===== src/rtl/reg_n_bits_pkg.sv =====
// Shared constants for reg_n_bits so that instantiating blocks agree on the
// default register width and reset value.
//   REG_DEFAULT_W         : default data width in bits
//   REG_MAX_W             : widest legal register
//   REG_DEFAULT_RESET_VAL : default reset value (zero-extended to REG_MAX_W)
package reg_n_bits_pkg;

    localparam int unsigned REG_DEFAULT_W = 4;
    localparam int unsigned REG_MAX_W     = 64;

    localparam logic [REG_MAX_W-1:0] REG_DEFAULT_RESET_VAL = '0;

    // True when a requested width can be built by reg_n_bits.
    function automatic bit reg_width_ok(input int unsigned w);
        return (w >= 1) && (w <= REG_MAX_W);
    endfunction

endpackage


===== src/rtl/reg_n_bits.sv =====
// Parameterised N-bit storage register with load enable and synchronous clear.
// Ports:
//   clk   : clock, all state changes on the rising edge
//   reset : synchronous active-high reset, loads RESET_VAL
//   en    : active-high load enable
//   d     : data to load (N bits)
//   q     : registered contents, driven directly from flops (N bits)
// Priority at each rising edge: reset, then load, then hold.
module reg_n_bits
    import reg_n_bits_pkg::*;
#(
    parameter int unsigned          N         = REG_DEFAULT_W,
    // Supplied up to REG_MAX_W bits wide; only the low N bits are used.
    parameter logic [REG_MAX_W-1:0] RESET_VAL = REG_DEFAULT_RESET_VAL
) (
    input  logic         clk,
    input  logic         reset,
    input  logic         en,
    input  logic [N-1:0] d,
    output logic [N-1:0] q
);

    if (!reg_width_ok(N)) begin : gen_bad_width
        $error("reg_n_bits: N=%0d outside legal range 1..%0d", N, REG_MAX_W);
    end

    localparam logic [N-1:0] ResetValN = RESET_VAL[N-1:0];

    logic [N-1:0] q_q;

    always_ff @(posedge clk) begin
        if (reset) begin
            q_q <= ResetValN;
        end else if (en) begin
            q_q <= d;
        end
    end

    assign q = q_q;

`ifndef SYNTHESIS
    // An unknown reset or enable makes the next q unpredictable; flag it at the edge.
    always @(posedge clk) begin
        if ($isunknown(reset)) begin
            $error("reg_n_bits: reset is X/Z at clock edge");
        end else if (!reset && $isunknown(en)) begin
            $error("reg_n_bits: en is X/Z at clock edge while out of reset");
        end
    end
`endif

endmodule


===== config.mk =====
export PLATFORM = ihp-sg13g2
export DESIGN_NAME = reg_n_bits
export DESIGN_NICKNAME = d
export VERILOG_FILES = /design/src/rtl/reg_n_bits_pkg.sv /design/src/rtl/reg_n_bits.sv
export SDC_FILE = /design/constraint.sdc
export NUM_CORES = 1
export LEC_CHECK = 0
export ABC_AREA = 1
export BUFFER_PORTS_ARGS = -buffer_cell sg13g2_buf_2
export CORE_AREA = 20 20 83 86
export DETAILED_ROUTE_END_ITERATION = 16
export DIE_AREA = 0 0 103 106
export HOLD_SLACK_MARGIN = 0.02
export PLACE_DENSITY = 0.3
export REMOVE_ABC_BUFFERS = 1
export SYNTH_ARGS = -nofsm -noshare
export SYNTH_HDL_FRONTEND = slang
export SYNTH_SLANG_ARGS = --single-unit

===== constraint.sdc =====
create_clock -name clk -period 0.8 [get_ports clk]
set_clock_uncertainty 0.1 [all_clocks]
set_input_delay 0.08 -clock clk [delete_from_list [all_inputs] [get_ports clk]]
set_output_delay 0.08 -clock clk [all_outputs]
set_load 0.05 [all_outputs]

==> results of run 1 <==
## cells in the final DEF (no fill, tap or decap), drive strengths merged
| cell | count |
|---|---|
| nor2b | 4 |
| dfrbpq | 4 |
| tiehi | 4 |
| buf | 13 |
| nand2 | 12 |
| inv | 10 |
## per-layer routing
layer   vias up  global-route usage [%]
Metal1      115                       -
Metal2       66                    2.11
Metal5        -                       0
Metal4        0                       0
Metal3        0                    2.96
## power by group
group          internal (mW)  switching [mW]  total (mW)
clock network         0.0732          0.0531       0.127
registers              0.285         0.00351       0.288
logic                 0.0349          0.0483      0.0831
total                  0.393           0.105       0.498
## stage by stage
step	hold WS (ns)	setup slack, ns	power (mW)
after floorplan	0.106	0.0867	0.348
after global placement	0.190	0.231	0.377
after detailed placement	0.189	0.229	0.376
after CTS	0.0393	0.136	0.506
after global routing	0.0422	0.114	0.521
final	0.0405	0.152	0.498
## cell type report
| type | instances | area share, % |
|---|---|---|
| Clock buffer | 3 | 4.82 |
| Tie cell | 4 | 5.14 |
| Inverter | 10 | 12.2 |
| Timing Repair Buffer | 10 | 16.1 |
| Sequential cell | 4 | 34.7 |
| Multi-Input combinational cell | 16 | 27.0 |
## cell families after synthesis
| group | Yosys count | share of synthesized area, % |
|---|---|---|
| simple gates | 16 | 35.9 |
| other cells | 1 | 1.71 |
| flops | 4 | 46.2 |
| buf+inv | 10 | 16.2 |
## worst max-delay path by stage
stage / startpoint / to / slack, ns / cells past startpoint
final: q[2]$_SDFFE_PP0P_ / q[2] / 0.15 / 1
after global routing: q[3]$_SDFFE_PP0P_ / q[3] / 0.11 / 1
after CTS: q[2]$_SDFFE_PP0P_ / q[2] / 0.14 / 1
after detailed placement: en / q[3]$_SDFFE_PP0P_ / 0.23 / 4
after global placement: en / q[3]$_SDFFE_PP0P_ / 0.23 / 4
after floorplan: q[0]$_SDFFE_PP0P_ / q[0]$_SDFFE_PP0P_ / 0.09 / 3
## worst register-to-register path, delay by kind of cell, from the launching register on
kind | cells | stage delay (ns)
buf+inv | 1 | 0.04
simple gates | 2 | 0.11
flops | 1 | 0.18
==> reports/results.md, run 1 <==
| Item | Value | Unit |
| --- | --- | --- |
| Clock latency on the worst-skew pair | 0.13 | ns |
| Most used DFF post-synth | sg13g2_dfrbpq_1 | - |
| Endpoint of the worst hold path | q[3]$_SDFFE_PP0P_ | - |
| Shortest clock period the worst path allows after layout | 0.648 | ns |
| Overall global routing resource usage | 1.31 | % |
| Final clock period utilization by the worst path | 81.0 | % |
| DRC violation total after the first TritonRoute iteration | 0 | - |
| Highest routed layer | Metal3 | - |
| Post-detailed-route wirelength per cell | 17.9 | um |
| Drt via density | 3.85 | - |
| Detailed Route WL | 840 | um |
| Area used by multi-input combinational logic | 152 | um^2 |
| Cell chosen for the clock root | sg13g2_buf_2 | - |
| Endpoint kind of the worst setup timing path | output pin | - |
| Clock transition at the registers of the reported paths | 0.03 | ns |
| Effective utilization at floorplan | 11.3 | % |
| Amount of wire on Metal4 after detailed routing | 0 | um |
| Vias in the first global route | 224 | - |
| Max-slew violation total from the final report | 0 | - |
| Start point of the worst hold path | reset | - |
| Power per cell area | 883 | nW/um^2 |
| Slew Limit Headroom | 95.4 | % |
| Clock Tree Buf Depth | 2 | - |
| Aggregate global routing overflow | 0 | - |
| Kind of start point of the critical path | register | - |
| Fraction of layout instances using a drive strength above 1 | 48.9 | % |
| WP buf/inv | 1 | - |
| Final antenna-violating net count | 0 | - |
| Number of endpoints with negative hold slack in the final report | 0 | - |
| Total number of clock tree sinks | 4 | - |
| Number of placement rows | 16 | - |
| Post-placement cell area | 537 | um^2 |
| Syn-to-layout area delta | 32.9 | % |
| Yosys reg bits | 4 | - |
| Number of max-cap violations | 0 | - |
| Total leakage power | 201 | nW |
| Max stage delay cell, worst path | sg13g2_dfrbpq_1 | - |
| Area leader, netlist | sg13g2_dfrbpq_1 | - |
| Netlist Area Pre-Place | 425 | um^2 |
| Tap cells | 0 | - |
| Sequential standard cell area | 196 | um^2 |
| Cts repair resizes | 0 | - |
| Pre-Repair DR Iteration Count | 1 | - |
| Post-layout instance area | 564 | um^2 |
| Cts bufs inserted | 3 | - |
| Clock H-tree levels | 1 | - |
| Global-route wire length before repair | 1330 | um |
| CP delay by family, top | flip-flops | - |
| Worst reg-to-reg path cell count | 3 | - |
| Post CTS Setup Buffer Count | 0 | - |
| CP peak stage delay | 0.18 | ns |
| Max-fanout violation count | 0 | - |
| Maximum vdd drop | 0.00208 | V |
| Residual DRC count | 0 | - |
| Count of hold-fix buffers inserted at cts | 0 | - |
| Final setup violation count | 0 | - |
| Outcome | completed | - |
| Type of the worst setup path | register to output pin | - |
| Cell Chain, Critical Path | buf_2 | - |
| Flip-flop count of the largest register after layout | 4 | - |
| Number of placed instances, taps included | 44 | - |
| Synthesized area per cell | 13.7 | um^2 |
| Initial antenna violation count | 0 | - |
| Setup slack on the worst flop-to-flop path | 0.24 | ns |
| YS warnings | 1 | - |
| Portion of synthesized cell area occupied by the leading cell type | 46.2 | % |
| Filler-free cell count of the finished design | 47 | - |
| Boundary pin count | 11 | - |
| Clock tree from TritonCTS | built | - |
| Wl on Metal2 | 345 | um |
| Netlist cell types | 8 | - |
| Final TNS setup | 0 | ns |
| Depth of the worst hold-timing path | 4 | - |
| Slew at the pin closest to its max-slew limit | 0.115 | ns |
| Peak fanout along the critical path | 2 | - |
| Portion of the post-synthesis area used by sequential elements | 46.2 | % |
| Via Count | 181 | - |
| Port-buffer cells | 10 | - |
| Die footprint | 10900 | um^2 |
| Wire length on Metal3 | 494 | um |
| Required @ worst endpoint | 0.62 | ns |
| Cells taking the most area after synthesis | sg13g2_dfrbpq_1 46%, sg13g2_nand2_1 14%, sg13g2_nor2b_2 12%, sg13g2_inv_1 10%, sg13g2_nand2_2 10% | - |
| Class of the tightest hold or removal check | primary input to register | - |
| R2r startpoint | q[2]$_SDFFE_PP0P_ | - |
| Unrepaired setup endpoints after global routing | false | - |
| Utilization after layout | 15.0 | % |
| Filler instances | 287 | - |
| Post-synth top cells | 8 x sg13g2_inv_1, 8 x sg13g2_nand2_1, 4 x sg13g2_dfrbpq_1, 4 x sg13g2_nand2_2, 4 x sg13g2_nor2b_2 | - |
| Die X-Extent | 103 | um |
| Worst EP arrival | 0.47 | ns |
| Gate count of the mapped netlist | 31 | - |
| Area of the placeable core | 3770 | um^2 |
| Count of antenna diodes in the layout | 0 | - |
| Worst R2R End | q[2]$_SDFFE_PP0P_ | - |
| NumNets Final | 56 | - |
| Global placement routability congestion | 0.495 | - |
| Largest net degree at the start of global routing | 6 | - |
| Vertical extent of the die | 106 | um |
| Maximum clock rate | 1540 | MHz |
Note: power is estimated with default switching activity, not from simulation.
==> run 2, diff against run 1 <==
ABC_AREA = 0   (was 1)
==> reports/results.md, run 2 <==
| Item | Value | Unit |
| --- | --- | --- |
| Outcome | completed | - |
| R2r startpoint | q[2]$_SDFFE_PP0P_ | - |
| Endpoint kind of the worst setup timing path | register | - |
| Type of the worst setup path | primary input to register | - |
| Die footprint | 10900 | um^2 |
| Global placement routability congestion | 0.489 | - |
| Post-synth top cells | 4 x sg13g2_a21oi_1, 4 x sg13g2_dfrbpq_1, 4 x sg13g2_nand2_1, 4 x sg13g2_nand2b_1, 1 x sg13g2_tiehi | - |
| Clock H-tree levels | 1 | - |
| Unrepaired setup endpoints after global routing | false | - |
| Aggregate global routing overflow | 0 | - |
| Yosys reg bits | 4 | - |
| Post-detailed-route wirelength per cell | 22.3 | um |
| Metal4 track utilization from global routing | 0 | % |
| Number of max-cap violations | 0 | - |
| Post-layout instance area | 526 | um^2 |
| YS warnings | 1 | - |
| Initial antenna violation count | 0 | - |
| Syn-to-layout area delta | 72.6 | % |
| Cts bufs inserted | 3 | - |
| Class of the tightest hold or removal check | primary input to register | - |
| Cell chosen for the clock root | sg13g2_buf_2 | - |
| Area of the placeable core | 3770 | um^2 |
| Tap cells | 0 | - |
| Final antenna-violating net count | 0 | - |
| Count of antenna diodes in the layout | 0 | - |
| Filler instances | 294 | - |
| Portion of the post-synthesis area used by sequential elements | 64.3 | % |
| Number of placement rows | 16 | - |
| Worst R2R End | q[2]$_SDFFE_PP0P_ | - |
| Post CTS Setup Buffer Count | 0 | - |
| Total Power | 0.477 | mW |
| Boundary pin count | 11 | - |
| Port-buffer cells | 10 | - |
| Post-placement cell area | 417 | um^2 |
| Kind of start point of the critical path | primary input | - |
| NumNets Final | 47 | - |
| Required @ worst endpoint | 0.71 | ns |
| Slew at the pin closest to its max-slew limit | 0.118 | ns |
| Netlist Area Pre-Place | 305 | um^2 |
| Vertical extent of the die | 106 | um |
| Internal power | 0.388 | mW |
| Residual DRC count | 0 | - |
| Fraction of power consumed by the clock network | 26.6 | % |
| Net load switching power | 0.0891 | mW |
| Global-route track usage on Metal3 | 2.24 | % |
| Clock Tree Buf Depth | 2 | - |
| Maximum clock rate | 1450 | MHz |
| Clock transition at the registers of the reported paths | 0.03 | ns |
| Critical Path Source | d[3] | - |
| Netlist cell types | 5 | - |
| Synthesized area per cell | 17.9 | um^2 |
| Final TNS setup | 0 | ns |
| Vias in the first global route | 207 | - |
| Setup slack on the worst flop-to-flop path | 0.27 | ns |
| Largest net degree at the start of global routing | 9 | - |
| Effective utilization at floorplan | 8.08 | % |
| Power per cell area | 907 | nW/um^2 |
| Number of placed instances, taps included | 30 | - |
| Global-route wire length before repair | 1300 | um |
| Sw Share | 18.7 | % |
| Sequential share of power | 59.8 | % |
| Total leakage power | 202 | nW |
| Most used DFF post-synth | sg13g2_dfrbpq_1 | - |
| DRC violation total after the first TritonRoute iteration | 8 | - |
| Clock latency on the worst-skew pair | 0.14 | ns |
| Slew Limit Headroom | 95.3 | % |
| Metal2 track demand over resource in global routing | 3.22 | % |
| Final clock period utilization by the worst path | 86.2 | % |
| Highest-utilization routing layer at the global route stage | Metal2 | - |
| Drt via density | 4.18 | - |
| Portion of synthesized cell area occupied by the leading cell type | 64.3 | % |
| Comb power frac | 13.7 | % |
| Detailed Route WL | 849 | um |
| Fraction of layout instances using a drive strength above 1 | 34.2 | % |
| Gate count of the mapped netlist | 17 | - |
| Cells taking the most area after synthesis | sg13g2_dfrbpq_1 64%, sg13g2_a21oi_1 12%, sg13g2_nand2b_1 12%, sg13g2_nand2_1 9.5%, sg13g2_tiehi 2.4% | - |
| Worst reg-to-reg path cell count | 2 | - |
| Filler-free cell count of the finished design | 38 | - |
| Via Count | 159 | - |
| Overall global routing resource usage | 1.33 | % |
| Die X-Extent | 103 | um |
| Pre-Repair DR Iteration Count | 3 | - |
| Worst EP arrival | 0.60 | ns |
| Area leader, netlist | sg13g2_dfrbpq_1 | - |
| Max-fanout violation count | 0 | - |
| Flip-flop count of the largest register after layout | 4 | - |
| Most common library cell in the layout ignoring fill and taps | sg13g2_buf_2 | - |
| Max-slew violation total from the final report | 0 | - |
| Shortest clock period the worst path allows after layout | 0.689 | ns |
| Peak fanout along the critical path | 1 | - |
| Clock tree from TritonCTS | built | - |
| Leading cell types in the layout, fill and taps excluded | 13 x sg13g2_buf_2, 5 x sg13g2_dlygate4sd3_1 | - |
| Number of endpoints with negative hold slack in the final report | 0 | - |
| Total number of clock tree sinks | 4 | - |
| Maximum vdd drop | 0.00211 | V |
| Final setup violation count | 0 | - |
| Capture point of the critical path | q[3]$_SDFFE_PP0P_ | - |
## run 2: power groups by stage
| stage | Clock, mW | Combinational [mW] | Sequential [mW] |
|---|---|---|---|
| CTS | 0.136 | 0.0670 | 0.285 |
| floorplan | 0 | 0.0109 | 0.304 |
| global placement | 0 | 0.0517 | 0.288 |
| finish | 0.127 | 0.0652 | 0.285 |
| detailed placement | 0 | 0.0520 | 0.288 |
| global route | 0.148 | 0.0712 | 0.286 |
## run 2: area by class of cell
type / instances / area (um^2) / area share [%]
Tie cell: 4 / 29.0 / 5.52
Clock buffer: 3 / 27.2 / 5.17
Sequential cell: 4 / 196 / 37.2
Timing Repair Buffer: 15 / 172 / 32.8
Multi-Input combinational cell: 12 / 102 / 19.3
## run 2: cell families (layout without fill, tap and decap cells)
kind of cell / after synthesis / count (layout) / synth area share (%)
AOI/OAI and AO/OA: 4 / 4 / 11.9
and+or+nand+nor: 8 / 8 / 21.4
buffers and inverters: 0 / 18 / 0
DFF: 4 / 4 / 64.3
other: 1 / 4 / 2.38
## run 2: repair_timing
action,in CTS,in global routing
hold buffers,5,0
hold endpoints to repair,4,0
resized for setup,0,0
## run 2: per-layer routing
layer / vias up / wire, um
Metal1: 97 / -
Metal4: 0 / 0
Metal3: 0 / 393
Metal2: 62 / 456
Metal5: - / 0
## run 2: through the flow
step | hold slack [ns] | utilization (%) | setup WS [ns]
2_1_floorplan | 0.0327 | - | 0.118
3_3_place_gp | 0.132 | 11.1 | 0.229
3_5_place_dp | 0.134 | 11.1 | 0.224
4_1_cts | 0.0587 | 13.9 | 0.106
5_1_grt | 0.0612 | 13.9 | 0.0790
6_report | 0.0584 | 13.9 | 0.111
## run 2: worst min path at each step
stage | start | to | slack [ns] | cells after the start
global placement | reset | q[2]$_SDFFE_PP0P_ | 0.13 | 2
detailed placement | reset | q[1]$_SDFFE_PP0P_ | 0.13 | 2
floorplan | reset | q[0]$_SDFFE_PP0P_ | 0.03 | 1
CTS | en | q[0]$_SDFFE_PP0P_ | 0.06 | 3
global route | en | q[2]$_SDFFE_PP0P_ | 0.06 | 3
finish | en | q[0]$_SDFFE_PP0P_ | 0.06 | 3
## run 2: worst max-delay path, stage by stage
cell,delay (ns)
sg13g2_dlygate4sd3_1,0.34
sg13g2_buf_2,0.07
sg13g2_nand2_1,0.05
sg13g2_a21oi_1,0.06
==> run 3, diff against run 2 <==
CORE_AREA = 22 22 85 88   (was 20 20 83 86)
DIE_AREA = 0 0 107 110   (was 0 0 103 106)
==> reports/results.md, run 3 (synthesis gave the netlist of run 2 again) <==
| Item | Value | Unit |
| --- | --- | --- |
| Max stage delay cell, worst path | sg13g2_dlygate4sd3_1 | - |
| Global placement routability congestion | 0.474 | - |
| DRC violation total after the first TritonRoute iteration | 5 | - |
| CP delay by family, top | buffers and inverters | - |
| Shortest clock period the worst path allows after layout | 0.688 | ns |
| Via Count | 155 | - |
| Most common library cell in the layout ignoring fill and taps | sg13g2_buf_2 | - |
| Wire length on Metal3 | 392 | um |
| Global-route wire length before repair | 1170 | um |
| Sequential standard cell area | 196 | um^2 |
| Count of antenna diodes in the layout | 0 | - |
| Fraction of layout instances using a drive strength above 1 | 34.2 | % |
| Maximum clock rate | 1450 | MHz |
| Detailed Route WL | 849 | um |
| Residual DRC count | 0 | - |
| Cts repair resizes | 0 | - |
| Class of the tightest hold or removal check | primary input to register | - |
| Wl on Metal2 | 457 | um |
| CP peak stage delay | 0.34 | ns |
| NumNets Final | 47 | - |
| Die X-Extent | 107 | um |
| Kind of start point of the critical path | primary input | - |
| Number of endpoints with negative hold slack in the final report | 0 | - |
| Clock Tree Buf Depth | 2 | - |
| Largest net degree at the start of global routing | 9 | - |
| Clock transition at the registers of the reported paths | 0.03 | ns |
| Maximum vdd drop | 0.00263 | V |
| Area used by multi-input combinational logic | 102 | um^2 |
| Port-buffer cells | 10 | - |
| Number of placement rows | 17 | - |
| Aggregate global routing overflow | 0 | - |
| Amount of wire on Metal4 after detailed routing | 0 | um |
| Overall global routing resource usage | 1.15 | % |
| Initial antenna violation count | 0 | - |
| Final clock period utilization by the worst path | 86.0 | % |
| Peak fanout along the critical path | 1 | - |
| Effective utilization at floorplan | 7.54 | % |
| Slew Limit Headroom | 95.4 | % |
| Tap cells | 0 | - |
| Setup slack on the worst flop-to-flop path | 0.26 | ns |
| Outcome | completed | - |
| WP buf/inv | 2 | - |
| Setup slack after placement | 0.231 | ns |
| Slew at the pin closest to its max-slew limit | 0.115 | ns |
| Endpoint kind of the worst setup timing path | register | - |
| Clock H-tree levels | 1 | - |
| Clock tree from TritonCTS | built | - |
| Worst EP arrival | 0.61 | ns |
| Final worst slack | 0.112 | ns |
| Final setup violation count | 0 | - |
| Filler instances | 323 | - |
| Cell Chain, Critical Path | dlygate4sd3_1 > buf_2 > nand2_1 > a21oi_1 | - |
| Unrepaired setup endpoints after global routing | false | - |
| Pre-Repair DR Iteration Count | 2 | - |
| Max-slew violation total from the final report | 0 | - |
| Comb power frac | 13.6 | % |
| Internal power | 0.388 | mW |
| Final antenna-violating net count | 0 | - |
| Total number of clock tree sinks | 4 | - |
| Vertical extent of the die | 110 | um |
| Leading cell types in the layout, fill and taps excluded | 13 x sg13g2_buf_2, 5 x sg13g2_dlygate4sd3_1 | - |
| Type of the worst setup path | primary input to register | - |
| Cts bufs inserted | 3 | - |
| Fraction of power consumed by the clock network | 26.7 | % |
| Cell chosen for the clock root | sg13g2_buf_2 | - |
| Power per cell area | 909 | nW/um^2 |
| Drt via density | 4.08 | - |
| Total leakage power | 218 | nW |
| Required @ worst endpoint | 0.72 | ns |
| Clock latency on the worst-skew pair | 0.14 | ns |
| Sequential share of power | 59.7 | % |
| Total Power | 0.479 | mW |
| Post-detailed-route wirelength per cell | 22.3 | um |
| Flip-flop count of the largest register after layout | 4 | - |
| Vias in the first global route | 173 | - |
| Max-fanout violation count | 0 | - |
| Syn-to-layout area delta | 72.6 | % |
| Sw Share | 18.9 | % |
| Boundary pin count | 11 | - |
| Area of the placeable core | 4040 | um^2 |
| Die footprint | 11800 | um^2 |
| Final TNS setup | 0 | ns |
| Number of max-cap violations | 0 | - |
| Net load switching power | 0.0904 | mW |
[run 3: cell counts in the layout (fill, tap and decap cells not counted)]
No cell type changed its count.
[run 3: final cells by class]
class,instances,area share [%]
multi-input combinational,12,19.3
timing repair buffer,15,32.8
clock buffer,3,5.17
tie,4,5.52
sequential,4,37.2
[run 3: metrics by stage]
step                      instances  hold slack, ns  cell area (um^2)  utilization (%)
after detailed placement         30           0.133               417             10.3
after global routing             38          0.0746               526             13.0
final                            38          0.0619               526             13.0
after floorplan                  20          0.0327               327                -
after CTS                        38          0.0634               526             13.0
after global placement           30           0.132               417             10.3
[run 3: power by group through the flow]
stage | Sequential, mW | Combinational [mW] | Clock, mW
after floorplan | 0.304 | 0.0109 | 0
after global placement | 0.288 | 0.0516 | 0
after detailed placement | 0.288 | 0.0513 | 0
after CTS | 0.286 | 0.0665 | 0.131
after global routing | 0.287 | 0.0703 | 0.135
final | 0.286 | 0.0652 | 0.128
[run 3: timing repair]
action,CTS,global route
hold buffers,5,0
setup buffers,0,0
endpoints found under the hold margin,4,0
[run 3: final timing paths]
path,from,end,depth (start not counted)
worst min register to register,q[1]$_SDFFE_PP0P_,q[1]$_SDFFE_PP0P_,2
worst min-delay path,en,q[2]$_SDFFE_PP0P_,3
worst max register to register,q[0]$_SDFFE_PP0P_,q[0]$_SDFFE_PP0P_,2
worst max-delay path,d[0],q[0]$_SDFFE_PP0P_,4
[run 3: metal layers]
layer | vias up | track usage (%) | share of wire (%)
Metal2 | 59 | 2.94 | 54
Metal5 | - | 0 | 0
Metal4 | 0 | 0 | 0
Metal3 | 0 | 1.78 | 46
Metal1 | 96 | - | -
[run 3: worst register-to-register path: cells and delay by family, from the launching register on]
kind,cells,stage delay (ns)
AO/OA/AOI/OAI,1,0.07
flip-flops,1,0.19
AND/OR/NAND/NOR,1,0.06
